==> config.mk <==
export PLATFORM = ihp-sg13g2
export DESIGN_NAME = hazard_bubble_ctrl
export DESIGN_NICKNAME = d
export VERILOG_FILES = /design/src/rtl/hazard_bubble_ctrl.sv
export SDC_FILE = /design/constraint.sdc
export NUM_CORES = 1
export LEC_CHECK = 0
export ABC_AREA = 0
export BUFFER_PORTS_ARGS = -buffer_cell sg13g2_buf_4
export CAP_MARGIN = 20
export CORE_MARGIN = 25
export CORE_UTILIZATION = 50
export CTS_CLUSTER_DIAMETER = 40
export DETAILED_ROUTE_END_ITERATION = 12
export PLACE_DENSITY = 0.88
export SYNTH_ARGS = -nofsm -noshare
export SYNTH_HDL_FRONTEND = slang
export SYNTH_SLANG_ARGS = --single-unit
==> constraint.sdc <==
create_clock -name clk_i -period 3.27 [get_ports clk_i]
set_input_delay 0.1635 -clock clk_i [delete_from_list [all_inputs] [get_ports clk_i]]
set_output_delay 0.1635 -clock clk_i [all_outputs]
set_load 0.02 [all_outputs]
==> src/rtl/hazard_bubble_ctrl.sv <==
// Load-use hazard bubble injector and taken-branch IF/ID flush for the ID stage, with debug counters.
// Latency: control outputs are combinational from state and inputs; state and counters update on posedge.
// Backpressure: a hazard holds PC and IF/ID and bubbles ID/EX for exactly LOAD_STALL_CYCLES cycles.
module hazard_bubble_ctrl #(
    parameter int LOAD_STALL_CYCLES = 1,
    parameter int CNT_W             = 16
) (
    input  logic             clk_i,
    input  logic             rst_i,
    input  logic [4:0]       IFID_rs_i,
    input  logic [4:0]       IFID_rt_i,
    input  logic             uses_rt_i,
    input  logic             IDEX_MemRead_i,
    input  logic [4:0]       IDEX_rt_i,
    input  logic             branch_taken_i,
    input  logic [1:0]       ctrl_WB_i,
    input  logic [1:0]       ctrl_M_i,
    input  logic [3:0]       ctrl_EX_i,
    output logic [1:0]       ctrl_WB_o,
    output logic [1:0]       ctrl_M_o,
    output logic [3:0]       ctrl_EX_o,
    output logic             PC_write_o,
    output logic             IFID_write_o,
    output logic             IFID_flush_o,
    output logic [1:0]       state_o,
    output logic [CNT_W-1:0] stall_cnt_o,
    output logic [CNT_W-1:0] flush_cnt_o
);

    typedef enum logic [1:0] {
        RUN   = 2'b00,
        STALL = 2'b01
    } state_t;

    state_t     state, state_nxt;
    logic [3:0] remain, remain_nxt;
    logic       hz;
    logic       bubble;
    logic       flush_evt;

    // Load in EX writes a register the ID instruction reads; $zero is never a real dependency.
    always_comb begin
        hz = IDEX_MemRead_i && (IDEX_rt_i != 5'd0) &&
             ((IDEX_rt_i == IFID_rs_i) || (uses_rt_i && (IDEX_rt_i == IFID_rt_i)));
    end

    // Next state and event decode; branch is ignored while bubbling since its operands may be stale.
    always_comb begin
        state_nxt  = state;
        remain_nxt = remain;
        bubble     = 1'b0;
        flush_evt  = 1'b0;
        case (state)
            RUN: begin
                if (hz) begin
                    bubble = 1'b1;
                    if (LOAD_STALL_CYCLES > 1) begin
                        state_nxt  = STALL;
                        remain_nxt = 4'(LOAD_STALL_CYCLES - 1);
                    end
                end else if (branch_taken_i) begin
                    flush_evt = 1'b1;
                end
            end
            STALL: begin
                bubble = 1'b1;
                if (remain == 4'd1) begin
                    state_nxt = RUN;
                end
                remain_nxt = remain - 4'd1;
            end
            default: begin
                state_nxt  = RUN;
                remain_nxt = 4'd0;
            end
        endcase
    end

    // Control fields to ID/EX and pipeline enables; everything held low while in reset.
    always_comb begin
        ctrl_WB_o    = 2'b00;
        ctrl_M_o     = 2'b00;
        ctrl_EX_o    = 4'b0000;
        PC_write_o   = 1'b0;
        IFID_write_o = 1'b0;
        IFID_flush_o = 1'b0;
        if (rst_i && !bubble) begin
            ctrl_WB_o    = ctrl_WB_i;
            ctrl_M_o     = ctrl_M_i;
            ctrl_EX_o    = ctrl_EX_i;
            PC_write_o   = 1'b1;
            IFID_write_o = 1'b1;
            IFID_flush_o = flush_evt;
        end
    end

    // State and remaining-bubble register.
    always_ff @(posedge clk_i or negedge rst_i) begin
        if (!rst_i) begin
            state  <= RUN;
            remain <= 4'd0;
        end else begin
            state  <= state_nxt;
            remain <= remain_nxt;
        end
    end

    // Saturating debug counters: one count per bubble cycle and per flush issued.
    always_ff @(posedge clk_i or negedge rst_i) begin
        if (!rst_i) begin
            stall_cnt_o <= '0;
            flush_cnt_o <= '0;
        end else begin
            if (bubble && (stall_cnt_o != {CNT_W{1'b1}})) begin
                stall_cnt_o <= stall_cnt_o + 1'b1;
            end
            if (flush_evt && (flush_cnt_o != {CNT_W{1'b1}})) begin
                flush_cnt_o <= flush_cnt_o + 1'b1;
            end
        end
    end

    assign state_o = state;

endmodule

==> results.py, run 1 <==
metrics = {
    "layout": {
        "fillerInstances": 271,
        "final_nets": 285,
        "drive_gt1_frac": 0.333,
        "syn2layout_area_growth_pct": 37.0,
        "diodes": 0,
    },
    "die": {
        "start_util": 0.525,
        "tap_cells": 0,
        "die_w_um": 129,
        "io_pins": 73,
        "rows": 20,
        "core_area_mm2": 0.00591,
        "chipHeight_um": 129,
        "fp.dieArea_mm2": 0.0166,
    },
    "sta": {
        "period_share": 0.445,
        "finalSetupTns_ps": 0,
        "rsz0062_at_grt": "no",
        "setup_viol": 0,
        "fmax_mhz": 687,
        "finalClockSkew_ps": 3.97,
        "tightestPinTransition_ps": 396,
        "max_slew_margin": 0.842,
        "drv_fanout": 0,
        "maxSlewViolCount": 0,
        "hold_violations": 0,
        "whs_ps": 140,
        "post-route-min-period_ps": 1460,
    },
    "synth": {
        "synth-main-ff-cell": "dfrbpq_1",
        "netlist.area_leader.share": 0.505,
        "yosys.area.top_type": "dfrbpq_1",
        "synth_cell_types": 28,
        "synth_seq_area_share": 0.505,
        "syn_inst": 172,
        "ys_seq_elements": 32,
        "syn_area_mm2": 0.00311,
        "synth_area_leaders": "dfrbpq_1 50%, xnor2_1 9.3%, xor2_1 7.9%, and2_1 3.8%, nand3_1 3.8%",
        "yosys_warnings": 1,
        "avgSynthCellArea_um2": 18.1,
    },
    "worst_setup_path": {
        "critPathKind": "register to register",
        "reg2reg_slack_ps": 1810,
        "cp-end-kind": "register",
        "worst_ep_required_time_ps": 3360,
        "regToRegStartpoint": "stall_cnt_o[0]",
        "r2r-end": "stall_cnt_o[9]",
        "crit_arrival_ps": 1540,
        "critPathLaunchType": "register",
        "path_max_fanout": 8,
        "r2r_cells": 7,
    },
    "detailed_routing": {
        "routed_via_density": 5.48,
        "drt-initial-drc-count": 80,
        "route.detailed.drc": 0,
        "routed_wl_um": 6800,
        "drtAntennaViolNets": 0,
        "dr.pass1.iters": 4,
        "vias": 1397,
        "post_drt_wl_per_cell_um": 26.7,
    },
    "placement": {
        "dpl.hpwl_um": 5830,
        "globalplace.congestion": 0.592,
        "io_buffers": 70,
    },
    "cts": {
        "root_buffer": "buf_4",
        "post_cts_resize_count": 0,
        "cts_buffers": 9,
        "clk_pin_slew_ps": 40,
        "cts_setup_buffers": 0,
        "htreeDepth": 3,
        "cts_hold_buf": 0,
        "worstSkewPairLatency_ps": 220,
        "clock_sinks": 32,
        "cts_buffer_depth": 2,
        "tritoncts": "done",
    },
    "grt": {
        "grt_pass1_vias": 1526,
        "grt_first_pass_wirelength_um": 10300,
        "grt_max_degree": 9,
        "antenna_found_initial": 0,
        "track_usage": 0.0591,
        "grt_overflow": 0,
    },
    "worst_hold_path": {
        "hold_path_class": "input pin to async pin",
    },
    "power": {
        "ir_drop_v": 0.00392,
        "p_leak_nw": 137,
        "p_per_area_mw_per_mm2": 262,
    },
    "flow_run": {
        "maxCapViolations": 0,
    },
    "run_status": {
        "run_status": "finished, final reports clean",
    },
}
==> cell families (layout without fill, tap and decap cells) <==
logic type      after synthesis  in the layout  synth area share
xor+xnor                     37             37             0.173
other cells                   1              2           0.00234
flops                        32             32             0.505
mux                           3              3            0.0175
simple gates                 78             78             0.249
compound gates                4              4            0.0123
buf+inv                      17             99            0.0415
==> per-layer routing <==
| metal | up-vias | wire, µm | GRT usage |
|---|---|---|---|
| Metal1 | 775 | - | - |
| Metal2 | 604 | 3520 | 0.142 |
| Metal3 | 18 | 3210 | 0.0990 |
| Metal4 | 0 | 65 | 0 |
| Metal5 | - | 0 | 0 |
==> synthesized netlist by cell type (4+ instances only) <==
cell type	n
dfrbpq_1	32
nor4_1	4
inv_1	11
and2_1	13
nand2_1	5
xnor2_1	20
nand4_1	10
nor2_1	5
nand3_1	13
xor2_1	17
nor3_1	9
==> critical path, cell delays in order (launching register included) <==
cell and delay [ps]:
dfrbpq_1 230, and4_1 200, and3_1 180, nand3_1 180
or2_1 190, buf_1 160, nand4_1 90, xnor2_1 90
==> power breakdown <==
part	switching, mW	internal, mW
clock network	0.0833	0.100
logic	0.118	0.135
registers	0.0549	0.626
total	0.256	0.861
==> how the worst max path moves through the flow <==
stage | from | endpoint | slack, ps
floorplan | stall_cnt_o[0] | stall_cnt_o[7] | 2010
global placement | IDEX_rt_i[2] | flush_cnt_o[10] | 1740
detailed placement | IDEX_rt_i[2] | flush_cnt_o[10] | 1710
CTS | stall_cnt_o[0] | stall_cnt_o[9] | 1820
global route | stall_cnt_o[0] | stall_cnt_o[9] | 1680
finish | stall_cnt_o[0] | stall_cnt_o[9] | 1810
==> cell usage in the layout, fill, tap and decap left out, drive strengths merged <==
cell | netlist | final
nor4 | 5 | 5
nand2 | 5 | 5
a22oi | 1 | 1
nand3 | 13 | 13
buf | 6 | 88
inv | 11 | 11
o21ai | 3 | 3
tielo | 1 | 2
and3 | 3 | 3
nand4 | 10 | 10
nand2b | 4 | 4
dfrbpq | 32 | 32
and2 | 13 | 13
nor2 | 8 | 8
or2 | 4 | 4
xor2 | 17 | 17
xnor2 | 20 | 20
mux2 | 3 | 3
nor3 | 9 | 9
or4 | 1 | 1
and4 | 3 | 3
==> through the flow <==
stage               worst slack, ps  total power [mW]  area, µm²  cells   util
floorplan                      2010             0.791       3110    173      -
global placement               1740             0.937       4130    246  0.698
detailed placement             1710             0.943       4130    246  0.698
CTS                            1820              1.13       4260    255  0.720
global route                   1680              1.17       4260    255  0.720
finish                         1810              1.12       4260    255  0.720
==> registers in the layout (all words and copies together), names as in the netlist <==
name	flops
flush_cnt_o	16
stall_cnt_o	16
==> cell type report <==
class                   count  area, µm²  share of cell area
repair buffers             79       1080               0.254
flip-flops and latches     32       1570               0.368
inverters                  11       59.9              0.0141
multi-input cells         122       1400               0.329
clock buffers               9        131              0.0307
tie cells                   2       14.5             0.00341
Power figures use the tool's default switching activity.
==> run 2, diff against run 1 <==
Settings changed: ABC_AREA 0 to 1, CORE_UTILIZATION 50 to 47, PLACE_DENSITY 0.88 to 0.84.
Clock period 3.27 ns to 1.25 ns, I/O delays scaled along.
==> run 2 against run 1 <==
Compared with the run above: the run now ends with setup timing unresolved; core utilization is 0.59 points lower; register-to-register slack worse by 2100 ps; clock power grew to 3.1 times the previous value; highest routed layer unchanged; sequential cell count stayed put.
==> results.py, run 2 <==
metrics = {
    "die": {
        "start_util": 0.486,
        "io_pins": 73,
        "die_w_um": 139,
        "fp.dieArea_mm2": 0.0194,
        "chipHeight_um": 139,
        "core_area_mm2": 0.00772,
        "tap_cells": 0,
        "rows": 23,
    },
    "sta": {
        "tightestPinTransition_ps": 210,
        "whs_ps": 42.4,
        "maxSlewViolCount": 0,
        "hold_violations": 0,
        "finalClockSkew_ps": 8.91,
        "setup_viol": 32,
        "drv_fanout": 0,
        "max_slew_margin": 0.916,
        "period_share": 1.21,
        "finalWorstSetupSlack_ps": -266,
        "fmax_mhz": 660,
        "rsz0062_at_grt": "yes",
        "post-route-min-period_ps": 1520,
    },
    "power": {
        "sw_frac_of_total": 0.228,
        "pwr-share-comb": 0.249,
        "p_sw_uw": 648,
        "p_leak_nw": 182,
        "intPower_mw": 2.20,
        "clock_power_share": 0.202,
        "p_seq_frac": 0.549,
        "ir_drop_v": 0.00905,
        "p_per_area_mw_per_mm2": 516,
    },
    "placement": {
        "globalplace.congestion": 0.599,
        "dp_cells": 381,
        "io_buffers": 70,
        "dpl.hpwl_um": 7290,
        "place_area_mm2": 0.00511,
    },
    "detailed_routing": {
        "vias": 2093,
        "routed_wl_um": 8970,
        "post_drt_wl_per_cell_um": 22.1,
        "route.detailed.drc": 0,
        "dr.pass1.iters": 4,
        "drt-initial-drc-count": 115,
        "routed_via_density": 5.16,
        "drtAntennaViolNets": 0,
    },
    "synth": {
        "syn_area_mm2": 0.00375,
        "yosys.area.top_type": "dfrbpq_1",
        "syn_inst": 267,
        "synth_cell_types": 22,
        "netlist.area_leader.share": 0.418,
        "synth-main-ff-cell": "dfrbpq_1",
        "synth_seq_area_share": 0.418,
        "yosys_warnings": 1,
        "synth_area_leaders": "dfrbpq_1 42%, nand2_2 9.9%, nand3_1 8.7%, nand2_1 8.1%, nor2b_1 4.6%",
        "synth_commonest_cells": "42 x nand2_1, 36 x nand3_1, 34 x nand2_2",
        "synth_most_common_cell": "nand2_1",
        "avgSynthCellArea_um2": 14.1,
        "ys_seq_elements": 32,
    },
    "run_status": {
        "run_status": "finished with violations",
        "violations": "setup timing",
    },
    "cts": {
        "clk_pin_slew_ps": 40,
        "root_buffer": "buf_4",
        "clock_sinks": 32,
        "cts_buffers": 9,
        "cts_buffer_depth": 2,
        "htreeDepth": 3,
        "worstSkewPairLatency_ps": 220,
        "cts_hold_buf": 0,
        "tritoncts": "done",
    },
    "worst_setup_path": {
        "path_max_fanout": 5,
        "cp-end-kind": "register",
        "reg2reg_slack_ps": -270,
        "worst_ep_required_time_ps": 1350,
        "critPathKind": "register to register",
        "crit_start": "flush_cnt_o[1]",
        "r2r-end": "flush_cnt_o[2]",
        "setup.worst_path.end": "flush_cnt_o[2]",
        "critPathLaunchType": "register",
        "r2r_cells": 11,
        "crit_arrival_ps": 1610,
        "regToRegStartpoint": "flush_cnt_o[1]",
    },
    "layout": {
        "layout_commonest_cell": "buf_4",
        "multi_input_area_mm2": 0.00190,
        "syn2layout_area_growth_pct": 46.9,
        "final_nets": 429,
        "fillerInstances": 378,
        "fin_cells": 406,
        "top_regs": "flush_cnt_o: 16 flops, stall_cnt_o: 16 flops",
        "diodes": 0,
        "drive_gt1_frac": 0.387,
        "regArea_mm2": 0.00158,
        "final_cell_mix": "80 x buf_4, 56 x buf_1, 43 x nand2_2",
        "final_area_mm2": 0.00551,
    },
    "worst_hold_path": {
        "hold_path_class": "input pin to async pin",
    },
    "grt": {
        "antenna_found_initial": 0,
        "grt_first_pass_wirelength_um": 13700,
        "grt_overflow": 0,
        "grt_pass1_vias": 2163,
        "grt_max_degree": 9,
        "track_usage": 0.0625,
    },
    "flow_run": {
        "maxCapViolations": 0,
    },
}
==> run 2: changes by cell type in the layout (fill, tap and decap cells not counted), moves of 13 or more <==
cell	delta
buf_1	+47
and2_1	-13
nand2_2	+43
nand3_1	+23
inv_1	+16
nand2_1	+28
nor2b_1	+19
==> run 2: worst max-delay path, stage by stage, from the launching register on <==
cell and delay, ps:
dfrbpq_2 190, nand2_2 60, nor3_2 90, nand4_1 160, nor3_2 110, nand3_1 140, nor3_2 140, nand3_1 180
nand2_2 120, buf_8 110, nand2_2 50, nand2_2 30
==> run 2: what timing repair did <==
| action | CTS | global route |
|---|---|---|
| pin swaps | 15 | 17 |
| setup buffers | 4 | 5 |
| setup endpoints to repair | 32 | 36 |
| gates resized for setup | 19 | 9 |
==> run 2: logic make-up after synthesis <==
logic type / after synthesis / share of synthesized area
AND/OR/NAND/NOR: 157 / 0.385
buffers and inverters: 43 / 0.0846
flip-flops: 32 / 0.418
other: 1 / 0.00193
AO/OA/AOI/OAI: 16 / 0.0411
XOR/XNOR: 18 / 0.0696
==> run 2: final cells by class <==
cell class / count / share of cell area
multi-input cells: 191 / 0.345
repair buffers: 133 / 0.299
flip-flops and latches: 32 / 0.287
inverters: 32 / 0.0333
clock buffers: 16 / 0.0329
tie cells: 2 / 0.00263
==> run 2: through the flow <==
stage | utilization | setup slack (ps) | TNS [ps] | power, mW
2_1_floorplan | - | -431 | -11860 | 1.89
3_3_place_gp | 0.661 | -178 | -3980 | 2.21
3_5_place_dp | 0.661 | -251 | -6760 | 2.24
4_1_cts | 0.703 | -223 | -6410 | 2.85
5_1_grt | 0.714 | -452 | -11510 | 2.99
6_report | 0.714 | -266 | -6940 | 2.84
==> run 2: how the worst min path moves through the flow <==
stage	endpoint	slack [ps]	cells past startpoint
global route	flush_cnt_o[12]	20	1
CTS	flush_cnt_o[12]	30	1
floorplan	flush_cnt_o[10]	160	0
detailed placement	stall_cnt_o[3]	270	1
global placement	stall_cnt_o[3]	270	1
finish	flush_cnt_o[12]	40	1
==> run 2: power by group through the flow <==
stage                     Sequential, mW  Combinational [mW]  Clock (mW)
final                               1.56               0.708       0.575
after floorplan                     1.67               0.224           0
after detailed placement            1.57               0.664           0
after global routing                1.57               0.781       0.641
after CTS                           1.56               0.698       0.591
after global placement              1.57               0.643           0
==> run 2: layer usage <==
metal	wire length (µm)	GRT usage
Metal4	262	0
Metal2	4690	0.156
Metal3	4010	0.100
Metal5	0	0
==> run 3, diff against run 2 <==
Settings changed: CORE_UTILIZATION 47 to 49, CTS_BUF_LIST from default to sg13g2_buf_4, PLACE_DENSITY 0.84 to 0.87.
==> run 3 against run 2 <==
Compared with the run above: the run still ends with setup timing unresolved; register-to-register slack worse by 20 ps; via count up 12%; wire length up 16%; non-clock buffer count up 22; sequential power about the same; hold slack better by 130 ps; first-iteration DRC count up 110%; critical path depth unchanged; power up 1.2%; worst setup slack worse by 19 ps; sequential share of layout area down 0.66 points; largest cell class unchanged; largest power group unchanged.
==> results.py, run 3 (same netlist as run 2, synthesis figures left out) <==
metrics = {
    "sta": {
        "maxSlewViolCount": 0,
        "hold_violations": 0,
        "setup_viol": 32,
        "finalClockSkew_ps": 12.8,
        "post-route-min-period_ps": 1530,
        "fmax_mhz": 651,
        "tightestPinTransition_ps": 203,
        "drv_fanout": 0,
        "whs_ps": 173,
        "finalWorstSetupSlack_ps": -285,
        "period_share": 1.23,
        "max_slew_margin": 0.919,
        "finalSetupTns_ps": -7740,
        "rsz0062_at_grt": "yes",
    },
    "die": {
        "core_area_mm2": 0.00722,
        "tap_cells": 0,
        "rows": 22,
        "start_util": 0.519,
        "fp.dieArea_mm2": 0.0189,
        "io_pins": 73,
        "die_w_um": 138,
        "chipHeight_um": 138,
    },
    "grt": {
        "grt_first_pass_wirelength_um": 15300,
        "track_usage": 0.0706,
        "grt_pass1_vias": 2308,
        "grt_overflow": 0,
        "antenna_found_initial": 0,
        "grt_max_degree": 9,
    },
    "worst_hold_path": {
        "hold_path.startpoint": "branch_taken_i",
        "holdPathStages": 5,
        "hold_path_class": "input pin to register",
        "hold_end": "flush_cnt_o[13]",
    },
    "run_status": {
        "violations": "setup timing",
        "run_status": "finished with violations",
    },
    "cts": {
        "clock_sinks": 32,
        "htreeDepth": 3,
        "tritoncts": "done",
        "cts_buffers": 9,
        "worstSkewPairLatency_ps": 230,
        "cts_hold_buf": 0,
        "clk_pin_slew_ps": 40,
        "cts_buffer_depth": 2,
        "root_buffer": "buf_4",
    },
    "detailed_routing": {
        "dr.pass1.iters": 5,
        "routed_via_density": 5.50,
        "drtAntennaViolNets": 0,
        "route.detailed.drc": 0,
        "post_drt_wl_per_cell_um": 24.3,
        "drt-initial-drc-count": 247,
        "vias": 2354,
        "routed_wl_um": 10400,
    },
    "power": {
        "p_leak_nw": 148,
        "ir_drop_v": 0.0221,
        "p_total_mw": 2.88,
        "p_per_area_mw_per_mm2": 511,
    },
    "worst_setup_path": {
        "slowest_stage": "dfrbpq_2",
        "regToRegStartpoint": "stall_cnt_o[0]",
        "path_delay_family": "simple AND/OR/NAND/NOR gates",
        "path_cells": "nand2_2, nor3_2, nand4_1, nor3_2, nand3_1, nor3_2, nand3_1, buf_4, buf_2, nand3_1, nand2_1",
        "path_max_fanout": 4,
        "r2r_cells": 11,
        "worst_ep_required_time_ps": 1350,
        "reg2reg_slack_ps": -280,
        "critPathLaunchType": "register",
        "crit_arrival_ps": 1640,
        "cp.buffers_inverters": 2,
        "cpPeakStageDelay_ps": 200,
        "r2r-end": "stall_cnt_o[4]",
        "cp-end-kind": "register",
        "critPathKind": "register to register",
    },
    "placement": {
        "dp_cells": 385,
        "dp_slack_ps": -193,
        "globalplace.congestion": 0.595,
        "place_area_mm2": 0.00515,
        "io_buffers": 70,
        "dpl.hpwl_um": 7420,
    },
    "layout": {
        "final_cell_mix": "81 x buf_4, 69 x buf_1, 45 x nand2_2",
        "fillerInstances": 303,
        "top_regs": "flush_cnt_o: 16 flops, stall_cnt_o: 16 flops",
        "multi_input_area_mm2": 0.00191,
        "layout_commonest_cell": "buf_4",
        "regArea_mm2": 0.00158,
        "fin_cells": 428,
        "drive_gt1_frac": 0.381,
        "final_area_mm2": 0.00564,
        "fin_util": 0.781,
        "syn2layout_area_growth_pct": 50.3,
        "final_nets": 451,
        "diodes": 0,
    },
    "flow_run": {
        "maxCapViolations": 0,
    },
}
[run 3: changes by cell type in the layout (fill, tap and decap cells not counted), sizes merged]
cell,change
inv,+7
buf,+15
[run 3: layout make-up]
class                           instances  area share
Multi-Input combinational cell        191       0.339
Timing Repair Buffer                  155       0.315
Sequential cell                        32       0.280
Inverter                               32      0.0331
Clock buffer                            9      0.0232
Clock inverter                          7     0.00675
Tie cell                                2     0.00257
[run 3: timing repair]
action	4_1_cts	5_1_grt
gates cloned	0	0
pin swaps	15	14
gates resized for setup	16	15
setup buffers	25	9
setup endpoints to repair	32	41
[run 3: worst max-delay path by stage]
stage	depth (start not counted)	from	end	slack [ps]
final	11	stall_cnt_o[0]	stall_cnt_o[4]	-280
after detailed placement	11	stall_cnt_o[0]	stall_cnt_o[6]	-190
after global placement	11	stall_cnt_o[0]	stall_cnt_o[2]	-170
after global routing	11	stall_cnt_o[0]	stall_cnt_o[12]	-390
after CTS	11	stall_cnt_o[0]	stall_cnt_o[12]	-200
after floorplan	12	stall_cnt_o[0]	stall_cnt_o[4]	-430
[run 3: worst register-to-register path, delay by kind of cell (launching register included)]
family                 cells  stage delay, ps
DFF                        1             200
buffers and inverters      2             230
and+or+nand+nor            9             990
[run 3: where the power goes]
part	switching, mW	total (mW)	internal [mW]
clock network	0.264	0.544	0.280
registers	0.0440	1.57	1.52
logic	0.404	0.769	0.365
[run 3: per-layer routing]
metal	share of wire	routed length (µm)	up-vias	global-route usage
Metal5	0	0	-	0
Metal2	0.49	5110	1051	0.175
Metal3	0.45	4670	114	0.113
Metal4	0.061	632	0	0.000940
Metal1	-	-	1189	-
